===== src/rtl/pll_lock_supervisor.sv =====
`default_nettype none
// ============================================================================
// Module   : pll_lock_supervisor
// Purpose  : Qualifies the PLL lock flag in the clk48 domain, holds PLL-domain
//            logic in reset until lock has been stable for LOCK_CYCLES, counts
//            lock losses and drives the RGB status LED.
// Revision : 1.0 - initial release
// ============================================================================
module pll_lock_supervisor #(
    parameter int SYNC_STAGES = 2,
    parameter int LOCK_CYCLES = 4800,
    parameter int LOSS_CNT_W  = 8,
    parameter int BLINK_DIV   = 24
) (
    input  logic                  clk48,
    input  logic                  rst,
    input  logic                  locked,
    input  logic                  clear_count,
    output logic                  domain_rst,
    output logic                  ready,
    output logic                  lock_lost,
    output logic [LOSS_CNT_W-1:0] loss_count,
    output logic                  rgb_led0_r,
    output logic                  rgb_led0_g,
    output logic                  rgb_led0_b
);

    localparam int c_STAB_W = $clog2(LOCK_CYCLES);
    localparam logic [c_STAB_W-1:0] c_STAB_LAST = c_STAB_W'(LOCK_CYCLES - 1);

    typedef enum logic [1:0] {
        ST_UNLOCKED  = 2'd0,
        ST_STABILIZE = 2'd1,
        ST_RUN       = 2'd2
    } state_t;

    state_t                  r_state;
    state_t                  w_state_nxt;
    logic [SYNC_STAGES-1:0]  r_sync;
    logic                    w_locked_s;
    logic [c_STAB_W-1:0]     r_stab_cnt;
    logic [c_STAB_W-1:0]     w_stab_nxt;
    logic                    w_loss_evt;
    logic                    r_lock_lost;
    logic [LOSS_CNT_W-1:0]   r_loss_count;
    logic [LOSS_CNT_W-1:0]   w_loss_nxt;
    logic [BLINK_DIV-1:0]    r_blink;

    assign w_locked_s = r_sync[SYNC_STAGES-1];

    always_ff @(posedge clk48) begin
        if (rst) begin
            r_sync       <= '0;
            r_state      <= ST_UNLOCKED;
            r_stab_cnt   <= '0;
            r_lock_lost  <= 1'b0;
            r_loss_count <= '0;
            r_blink      <= '0;
        end else begin
            r_sync       <= {r_sync[SYNC_STAGES-2:0], locked};
            r_state      <= w_state_nxt;
            r_stab_cnt   <= w_stab_nxt;
            r_lock_lost  <= w_loss_evt;
            r_loss_count <= w_loss_nxt;
            r_blink      <= r_blink + BLINK_DIV'(1);
        end
    end

    always_comb begin
        w_state_nxt = r_state;
        w_stab_nxt  = r_stab_cnt;
        w_loss_evt  = 1'b0;
        case (r_state)
            ST_UNLOCKED: begin
                if (w_locked_s) begin
                    w_state_nxt = ST_STABILIZE;
                    w_stab_nxt  = '0;
                end
            end
            ST_STABILIZE: begin
                // A drop here only restarts qualification; it is not a loss.
                if (!w_locked_s) begin
                    w_state_nxt = ST_UNLOCKED;
                end else if (r_stab_cnt == c_STAB_LAST) begin
                    w_state_nxt = ST_RUN;
                end else begin
                    w_stab_nxt = r_stab_cnt + c_STAB_W'(1);
                end
            end
            ST_RUN: begin
                if (!w_locked_s) begin
                    w_state_nxt = ST_UNLOCKED;
                    w_loss_evt  = 1'b1;
                end
            end
            default: begin
                w_state_nxt = ST_UNLOCKED;
            end
        endcase
    end

    // Clear wins over the old value but still records a coincident loss.
    always_comb begin
        w_loss_nxt = r_loss_count;
        if (clear_count) begin
            w_loss_nxt = w_loss_evt ? LOSS_CNT_W'(1) : '0;
        end else if (w_loss_evt && !(&r_loss_count)) begin
            w_loss_nxt = r_loss_count + LOSS_CNT_W'(1);
        end
    end

    assign domain_rst = (r_state != ST_RUN);
    assign ready      = (r_state == ST_RUN);
    assign lock_lost  = r_lock_lost;
    assign loss_count = r_loss_count;

    always_comb begin
        rgb_led0_r = 1'b1;
        rgb_led0_g = 1'b1;
        rgb_led0_b = 1'b1;
        case (r_state)
            ST_UNLOCKED:  rgb_led0_r = ~r_blink[BLINK_DIV-1];
            ST_STABILIZE: rgb_led0_b = 1'b0;
            ST_RUN:       rgb_led0_g = 1'b0;
            default:      rgb_led0_r = 1'b1;
        endcase
    end

endmodule
`default_nettype wire


===== config.mk =====
export PLATFORM = asap7
export DESIGN_NAME = pll_lock_supervisor
export DESIGN_NICKNAME = d
export VERILOG_FILES = /design/src/rtl/pll_lock_supervisor.sv
export SDC_FILE = /design/constraint.sdc
export NUM_CORES = 1
export LEC_CHECK = 0
export BUFFER_PORTS_ARGS = -buffer_cell BUFx3_ASAP7_75t_R
export CAP_MARGIN = 0
export CORE_AREA = 1.5 1.5 9.6 9.8
export CORNER = BC
export CTS_CLUSTER_SIZE = 12
export DETAILED_ROUTE_END_ITERATION = 10
export DIE_AREA = 0 0 11.1 11.3
export GPL_ROUTABILITY_DRIVEN = 0
export PLACE_DENSITY = 0.86
export SLEW_MARGIN = 20
export SYNTH_ARGS = -nofsm -noshare
export SYNTH_HDL_FRONTEND = slang
export SYNTH_SLANG_ARGS = --single-unit

===== constraint.sdc =====
# times in ps, capacitances in fF
create_clock -name clk48 -period 195 [get_ports clk48]
set_clock_uncertainty 5 [all_clocks]
set_input_delay 0 -clock clk48 [delete_from_list [all_inputs] [get_ports clk48]]
set_output_delay 0 -clock clk48 [all_outputs]
set_load 2 [all_outputs]

* After elaboration in Yosys (flattened, before gate mapping)
Cells that the tools add are included.
** Storage, ports and cells
- Register bits :: 50
- Output and inout port bits :: 14
- Word-level logic and storage cells :: 44
** Cells by class
- Add/sub/neg operators :: 3
- Equal/unequal tests :: 9
- Multiplexer cells :: 17
- Bitwise logic cells :: 1
- Reductions and logical operators :: 8
** Operator list (count)
- 2-to-1 mux 13 bit :: 3
- one-hot mux 13 bit (2 select lines) :: 1
- adder 24 x 1 -> 24 bit, second input constant :: 1
- 2-to-1 mux 8 bit :: 2
- adder 13 x 1 -> 13 bit, second input constant :: 1
- == test 13 bit, second input constant :: 1
- != test 2 bit, second input constant :: 5
- adder 8 x 1 -> 8 bit, second input constant :: 1
- 2-to-1 mux 2 bit :: 4
- AND reduction 8 bit :: 1
- 2-to-1 mux 1 bit :: 6
- one-hot mux 2 bit (3 select lines) :: 1
- AND reduction 4 bit :: 1
- nonzero test 2 bit :: 2
- != test 3 bit, second input constant :: 1
- AND reduction 3 bit :: 1
- == test 2 x 1 -> 1 bit, second input constant :: 1
- == test 2 bit, second input constant :: 1
- logical NOT 2 bit :: 1
- logical AND 1 bit :: 1
- logical NOT 1 bit :: 1
- inverter 1 bit :: 1

* Logic depth before layout (Yosys ltp)
Gate-level depths: netlist of the first run.
- Word-level depth :: 5
- Depth in mapped cells :: 6

* Worst setup path before layout of the first run
No wires, ideal clock.
- Kind :: register -> register
- Start :: register r_blink[0]
- End :: register r_blink[21]
- Library setup time :: 15.2 ps
- Arrival time :: 200.0 ps
- Path slack :: -25.2 ps
- Stages on the path, launching flop included :: 7
- Buffers on the path :: 1
- Clock period less this slack :: 220.2 ps
- Cell sequence :: DFFHQNx1 OR4x2 OR4x2 BUFx6f OR4x1 NAND2x1 AND3x2
** Between the ends
- Longest elaborated chain between the ends :: 1
** RTL lines
- start, declared :: RTL line 47 : logic [BLINK_DIV-1:0] r_blink;
- start signal, assigned :: RTL line 65 : r_blink <= r_blink + BLINK_DIV'(1);
- adder 24 x 1 -> 24 bit :: RTL line 65
Every way passes these cells.
A chain may end at the register's enable or synchronous reset.

* Worst setup path in the final report of the first run
- Start :: register r_blink[3]
- End :: register r_blink[23]
The elaborated chain is that of the path after synthesis.

==> run summary, run 1 <==
Tcrit/Tclk final - 103%
status - complete, but fails checks
worst skew pair latency - 43 ps
IO Count - 18
synth unique cells - 29
Reg-to-Reg Start - r_blink[3]
Worst VDD drop - 6.22 mV
Root Buffer - BUFx2
Post-Synthesis Cells - 261
H-tree Lvls - 2
CP Class - register to register
post-synthesis xor/xnor area fraction - 3.76%
RSZ-0062 raised after global routing - true
Tot GR Track Use - 5.94%
mean post-synth cell area - 0.131 um^2
CP delay by family, top - simple AND/OR/NAND/NOR gates
share of cells above drive strength 1 - 37.8%
clock tree from TritonCTS - built
Num CTS Buffers - 5
Slew headroom - 84.5%
#FFs+latches synth - 50
Routed wire per std cell - 1.50 um
pwr dens - 16600 nW/um^2
Worst Hold End - loss_count[5]
Remaining Overflow, GRT - 0
Critical-path top delay cell - DFFHQNx1
antenna viol nets, final - 0
fill count - 304
post-synthesis compound-gate area fraction - 15.2%
Fin Hold WS - 0.865 ps
Min-Delay Path Depth - 5
layout net count - 334
CTS Sinks - 50
Die Area - 125 um^2
Adder-Cell Fraction of Synth Area - 0%
Max Cap Viol - 0
Worst-Margin Slew - 49.5 ps
Area Overhead vs Synth - 24.9%
crit path max fanout - 6
Simple-Gate Fraction of Synth Area - 33.1%
drt initial violations - 39
final hold viol count - 0
most frequent CP cell - OR4x2
Setup crit start kind - register
min cycle time layout - 200 ps
fin. max-slew vios - 0
first-pass GRT wire length - 997 um
violated checks - setup timing
via count - 2534
Worst-path clk slew - 35 ps
drt pass-1 iters - 2
number of global-route vias before repair - 2396
max incr delay on CP - 43 ps
CP required - 225 ps
CP cell instances - OR4x2, OR4x2, OR3x1, XOR2x2, AND2x2
fmax - 5000 MHz
fin util - 65.4%
drt drc - 0
reg2reg end - r_blink[23]
Worst R2R Setup Slack - -5 ps
Seq/Total Area, Yosys - 42.7%
main combinational cell family by area after synthesis - simple AND/OR/NAND/NOR gates
static leakage - 30.4 nW
Setup Viol. Count Final - 5
# diodes - 0
Worst Hold Launch - rst
Netlist Area Pre-Place - 34.1 um^2
PnR worst setup slack - -4.98 ps
initial core utilization - 52.4%
synth warn - 1
Rows - 30
Final HPWL DP - 423 um
largest net degree at the start of global routing - 19
Net Count, Synth - 265
via-per-instance ratio - 6.48
CP Buf/Inv Count - 0
crit end category - register
clock tree buffer depth - 2
min-delay worst type - input port to register
Total Wirelength - 586 um
Worst EP arrival - 230 ps
I/O Buffers - 17
Core Box Area - 65.2 um^2
reg2reg path depth - 5
die span in x - 11.1 um
chip height - 11.3 um
[cell families after synthesis]
group,Yosys count
AOI/OAI and AO/OA,47
xor gates and xnor gates,8
buffers and inverters,33
DFF,50
and+or+nand+nor,123
[power by group]
group / internal (W) / switching, W / total, W / leakage (nW)
logic: 0.0000190 / 0.0000197 / 0.0000387 / 21.2
clock network: 0.000151 / 0.000127 / 0.000278 / 0.989
registers: 0.000387 / 0.00000173 / 0.000389 / 8.23
total: 0.000557 / 0.000148 / 0.000706 / 30.4
[worst register-to-register path: stages (launching register included)]
cell and delay (ps):
DFFHQNx1 43, OR4x2 37, OR4x2 41, OR3x1 28, XOR2x2 25, AND2x2 14
[worst max-delay path by stage]
stage,cells after the start,to,startpoint
5_1_grt,5,r_blink[23],r_blink[3]
3_3_place_gp,5,r_blink[23],r_blink[3]
3_5_place_dp,5,r_blink[23],r_blink[2]
4_1_cts,5,r_blink[23],r_blink[3]
2_1_floorplan,6,r_blink[21],r_blink[0]
6_report,5,r_blink[23],r_blink[3]
[cell usage after synthesis]
master / instances / share of area, %
NAND2x1: 15 / 3.8
DFFHQNx1: 50 / 43
INVx1: 24 / 3.1
AO31x2: 1 / 0.68
AND3x2: 1 / 0.30
XOR2x2: 4 / 1.9
OR5x1: 2 / 0.68
OR2x4: 2 / 0.68
OR4x2: 2 / 0.68
BUFx2: 8 / 1.7
AOI211x1: 1 / 0.51
BUFx6f: 1 / 0.43
OR2x2: 8 / 2.1
AO22x1: 1 / 0.38
AO32x1: 3 / 1.0
OR3x4: 2 / 0.77
AO21x1: 14 / 3.6
OAI21x1: 14 / 4.8
OR3x1: 23 / 5.9
AND4x1: 1 / 0.30
OR4x1: 15 / 4.5
AND5x1: 1 / 0.34
AND2x2: 12 / 3.1
AOI21x1: 4 / 1.4
NOR2x1: 18 / 4.6
XNOR2x2: 4 / 1.9
OA211x2: 4 / 1.4
AND3x1: 21 / 5.4
OA21x2: 5 / 1.5
[metrics by stage]
stage	TNS [ps]	instances	setup WS (ps)	power (W)	cell area [um^2]
global placement	-16.5	365	-5.49	0.000437	40.0
CTS	-7.76	390	-2.85	0.000708	42.5
finish	-16.7	391	-4.98	0.000706	42.6
detailed placement	-40.2	365	-10.1	0.000438	40.0
global route	-36.5	391	-9.20	0.000718	42.6
floorplan	-82.2	261	-25.0	0.000429	34.4
[cell usage in the layout (no fill, tap or decap), types with 8 or more instances in the layout]
master / count
OR2x2: 8
BUFx3: 58
NOR2x1: 18
AND3x1: 21
OR4x1: 16
AO21x1: 14
BUFx2: 16
OR3x1: 22
AND2x2: 12
DFFHQNx1: 50
OAI21x1: 14
INVx1: 24
NAND2x1: 15
[sequential cells by signal, summed over array words and instances, names as in the netlist]
name	count
loss_count	8
lock_lost	1
r_stab_cnt	13
r_sync	2
r_blink	24
r_state	2
[routing by layer]
metal / up-vias / GRT usage, % / wire length (um)
M7: - / 0 / 0
M6: 0 / 0 / 0
M5: 0 / 1.35 / 9
M4: 11 / 1.48 / 44
M3: 120 / 12.9 / 294
M2: 1361 / 12.8 / 237
M1: 1042 / - / -
[repair_timing]
| item | CTS | global route |
|---|---|---|
| gates resized for setup | 1 | 0 |
| hold buffers | 11 | 0 |
| pin swaps | 2 | 2 |
| gates cloned | 1 | 0 |
| endpoints found under the setup margin | 7 | 6 |
| setup buffers | 5 | 1 |
| hold endpoints to repair | 19 | 0 |
[layout make-up]
type | count | area, um^2 | share of cell area, %
clock buffer | 8 | 1.15 | 2.70
inverter | 24 | 1.05 | 2.46
multi-input combinational | 179 | 18.1 | 42.4
sequential | 50 | 14.6 | 34.2
tap | 60 | 1.75 | 4.11
timing repair buffer | 70 | 6.02 | 14.1
No activity file was read; power rests on OpenSTA's default activity.
==> inputs of run 2 (changes only) <==
Settings changed: CELL_PAD_IN_SITES_DETAIL_PLACEMENT set to 1, CELL_PAD_IN_SITES_GLOBAL_PLACEMENT set to 1, CORE_AREA 1.5 1.5 9.6 9.8 to 1.5 1.5 10.6 10.8, DIE_AREA 0 0 11.1 11.3 to 0 0 12.1 12.3, MAX_ROUTING_LAYER set to M5, PLACE_DENSITY 0.86 to 0.85.
==> run 2 against run 1 <==
Compared with the run above:
- the flow still finishes with violations (setup timing)
- wire length up 12%
- register-to-register slack gained 5 ps
- worst setup slack gained 4.7 ps
- non-clock buffer count is 1 lower
- cell count is 2.0% higher
- highest routed layer unchanged
==> run summary, run 2 (synthesis gave the netlist of run 1 again) <==
status - complete, but fails checks
violated checks - setup timing
Die Area - 149 um^2
Root Buffer - BUFx2
Worst VDD drop - 5.42 mV
final hold viol count - 0
Worst EP arrival - 224 ps
initial core utilization - 41.0%
commonest non-fill, non-tap cell in the layout - BUFx3
min-delay worst type - input port to register
Tcrit/Tclk final - 100%
Final Cell Area - 42.8 um^2
static leakage - 30.2 nW
CP required - 224 ps
number of cells on the critical path - 5
Critical-path top delay cell - DFFHQNx1
via-per-instance ratio - 6.21
fin. max-slew vios - 0
Worst-Margin Slew - 63.1 ps
die span in x - 12.1 um
drt drc - 0
Core Box Area - 83.3 um^2
CTS Sinks - 50
reg2reg path depth - 5
IO Count - 18
Fin Hold WS - 2.41 ps
Final HPWL DP - 451 um
fill count - 576
chip height - 12.3 um
H-tree Lvls - 2
Pwr Total - 0.000665 W
CP delay by family, top - simple AND/OR/NAND/NOR gates
Tot GR Track Use - 7.05%
I/O Buffers - 17
Area Overhead vs Synth - 25.3%
Max Cap Viol - 0
Num CTS Buffers - 5
drt initial violations - 83
RSZ-0062 raised after global routing - true
min cycle time layout - 195 ps
CP Class - register to register
Rows - 34
max incr delay on CP - 43 ps
Remaining Overflow, GRT - 0
crit end category - register
# diodes - 0
Routed wire per std cell - 1.64 um
antenna viol nets, final - 0
clock tree from TritonCTS - built
Min-Delay Path Depth - 5
crit path max fanout - 5
most frequent cells in the layout - BUFx3 (57), DFFHQNx1 (49), INVx1 (24)
clock tree buffer depth - 2
Worst-path clk slew - 33 ps
Setup crit start kind - register
Largest Register - r_blink
Slew headroom - 80.3%
drt pass-1 iters - 3
via count - 2479
worst skew pair latency - 44 ps
final setup TNS - -0.271 ps
Total Wirelength - 655 um
CP cell instances - OR4x2, OR4x2, OR3x4, NAND2x1, OA211x2
Largest register FFs - 24
PnR worst setup slack - -0.271 ps
fmax - 5120 MHz
share of cells above drive strength 1 - 38.1%
pwr dens - 15600 nW/um^2
Setup Viol. Count Final - 1
CP Buf/Inv Count - 0
first-pass GRT wire length - 1.12 mm
Area after DPL - 39.9 um^2
layout net count - 334
largest net degree at the start of global routing - 32
most frequent CP cell - OR4x2
number of global-route vias before repair - 2542
[run 2: timing repair]
item,CTS,global route
gates resized for setup,1,0
cloned,1,1
pin swaps,6,4
setup buffers,5,4
setup endpoints to repair,13,14
hold buffers,11,0
hold endpoints to repair,20,0
[run 2: cell type report]
class	instances	area, um^2	share of cell area, %
repair buffers	69	5.93	13.9
multi-input cells	180	18.3	42.8
clock buffers	7	0.831	1.94
clock inverters	1	0.0729	0.170
well taps	68	1.98	4.64
flip-flops and latches	50	14.6	34.1
inverters	24	1.05	2.45
[run 2: per-layer routing]
layer	routed length (um)	part of all wire, %	track usage, %
M2	270	41	11.2
M3	344	53	12.2
M4	27	4.1	1.64
M5	12	1.8	0.970
M6	0	0	-
M7	0	0	-
[run 2: power breakdown]
part / switching [W] / leakage, nW / internal (W)
clock network: 0.000128 / 0.723 / 0.000108
logic: 0.0000204 / 21.2 / 0.0000196
registers: 0.00000154 / 8.28 / 0.000387
[run 2: worst min-delay path, stage by stage]
cell,delay [ps]
BUFx2,10
BUFx2,12
BUFx3,13
NOR2x1,13
AND3x1,14
[run 2: final timing paths]
path	startpoint	to	slack (ps)
max	r_blink[3]	r_blink[12]	-0.3
min	rst	loss_count[1]	2
max reg2reg	r_blink[3]	r_blink[12]	-0.3
min reg2reg	r_sync[0]	r_sync[1]	31
[run 2: stage by stage]
stage	cells	util, %	setup slack (ps)
after CTS	394	50.6	-0.420
after global routing	399	51.3	-4.38
after detailed placement	369	47.9	-7.67
final	399	51.3	-0.271
after floorplan	261	-	-25.0
after global placement	369	47.9	-4.87
==> inputs of run 3 (changes only) <==
Settings changed: CORE_AREA 1.5 1.5 10.6 10.8 to 1 1 10.1 10.3, CTS_CLUSTER_DIAMETER set to 10, DIE_AREA 0 0 12.1 12.3 to 0 0 11.1 11.3.
==> run 3 against run 2 <==
Compared with the run above:
- the flow still finishes with violations (setup timing)
- cell count grew 0.25%
- combinational power is essentially flat
- register-to-register slack is essentially flat
- first-iteration DRC count shrank 42%
- worst setup slack lost 0.87 ps
- utilization shrank 0.30 points
- critical endpoint is now r_blink[23]
- largest cell class unchanged
==> run summary, run 3 (synthesis gave the netlist of run 1 again) <==
Root Buffer - BUFx2
status - complete, but fails checks
IO Count - 18
# diodes - 0
final setup TNS - -1.15 ps
die span in x - 11.1 um
first-pass GRT wire length - 1.03 mm
Seq pwr share - 63.6%
Tcrit/Tclk final - 101%
Worst-path clk slew - 35 ps
PnR worst setup slack - -1.15 ps
Slew headroom - 85.0%
H-tree Lvls - 2
Largest Register - r_blink
Comb pwr share - 6.5%
antenna viol nets, final - 0
fin. max-slew vios - 0
crit end category - register
drt drc - 0
Worst EP arrival - 227 ps
Tot GR Track Use - 8.05%
Rows - 34
Remaining Overflow, GRT - 0
RSZ-0062 raised after global routing - true
clock tree buffer depth - 2
final hold viol count - 0
initial core utilization - 41.0%
P_int - 0.000460 W
commonest non-fill, non-tap cell in the layout - BUFx3
largest net degree at the start of global routing - 23
Setup Viol. Count Final - 1
Worst-Margin Slew - 48.0 ps
Core Box Area - 83.3 um^2
Max Cap Viol - 0
Setup crit start kind - register
chip height - 11.3 um
min-delay worst type - input port to register
CP required - 226 ps
crit path max fanout - 5
Worst VDD drop - 3.63 mV
Finished Layout Cells - 400
clock power share - 29.8%
Total Wirelength - 624 um
share of cells above drive strength 1 - 38.3%
CP Class - register to register
Routed wire per std cell - 1.56 um
Largest register FFs - 24
fmax - 5100 MHz
pwr dens - 14400 nW/um^2
number of global-route vias before repair - 2445
static leakage - 29.7 nW
CTS Sinks - 50
via count - 2471
drt initial violations - 48
most frequent cells in the layout - BUFx3 (59), DFFHQNx1 (49), INVx1 (24)
fill count - 581
I/O Buffers - 17
via-per-instance ratio - 6.18
switching fraction of total power - 24.7%
layout net count - 335
min cycle time layout - 196 ps
drt pass-1 iters - 4
Area Overhead vs Synth - 24.6%
Num CTS Buffers - 5
Net Sw Power - 0.000151 W
worst skew pair latency - 43 ps
placed insts - 373
violated checks - setup timing
Final HPWL DP - 448 um
Die Area - 125 um^2
clock tree from TritonCTS - built
==> run 3: cell types whose count changed in the layout (fill, tap and decap cells not counted) <==
cell,previous run,this run
BUFx3,57,59
BUFx4f,0,1
INVx3,1,2
BUFx12,2,0
BUFx6f,1,0
==> run 3: worst max-delay path, cell delays in order (launching register included) <==
cell and delay [ps]:
DFFHQNx1 43, OR4x2 37, OR4x2 38, OR3x1 26, XOR2x2 25, AND2x2 14
==> run 3: power groups by stage <==
stage,registers [W],clock network (W),logic [W]
6_report,0.000389,0.000183,0.0000398
5_1_grt,0.000390,0.000196,0.0000418
4_1_cts,0.000389,0.000186,0.0000384
3_5_place_dp,0.000404,0,0.0000339
3_3_place_gp,0.000404,0,0.0000334
2_1_floorplan,0.000406,0,0.0000237
==> run 3: final cells by class <==
class                   count  area [um^2]  share of cell area (%)
multi-input cells         180         18.3                    43.0
flip-flops and latches     50         14.6                    34.3
repair buffers             70         5.96                    14.0
well taps                  68         1.98                    4.66
inverters                  24         1.05                    2.47
clock buffers               6        0.481                    1.13
clock inverters             2        0.146                   0.343
==> run 3: path summary, 6_finish.rpt <==
check,from,end,slack [ps],cells after the start
min,rst,loss_count[5],1,5
min reg2reg,r_sync[0],r_sync[1],29,1
max reg2reg,r_blink[2],r_blink[23],-1,5
max,r_blink[2],r_blink[23],-1,5
==> run 3: per-stage QoR <==
step	utilization [%]	area (um^2)	worst slack [ps]	hold slack, ps	total power (W)
after global routing	51.1	42.5	-5.92	1.87	0.000627
after global placement	48.3	40.2	-10.6	3.85	0.000438
after floorplan	-	34.4	-25.0	-9.74	0.000429
final	51.1	42.5	-1.15	1.27	0.000612
after CTS	50.2	41.8	-6.41	1.48	0.000614
after detailed placement	48.3	40.2	-12.8	4.09	0.000438
==> run 3: what timing repair did <==
item                                    in CTS  in global routing
hold endpoints to repair                    19                  0
gates resized for setup                      1                  0
endpoints found under the setup margin      12                 19
hold buffers                                11                  0
pin swaps                                    4                  3
cloned                                       1                  1
setup buffers                                1                  5
==> run 3: metal layers <==
layer / vias to the layer above / GRT usage [%] / routed length (um)
M7: - / - / 0
M6: 0 / - / 0
M5: 0 / 1.09 / 10
M4: 19 / 1.78 / 25
M3: 58 / 13.6 / 320
M2: 1347 / 13.3 / 268
M1: 1047 / - / -
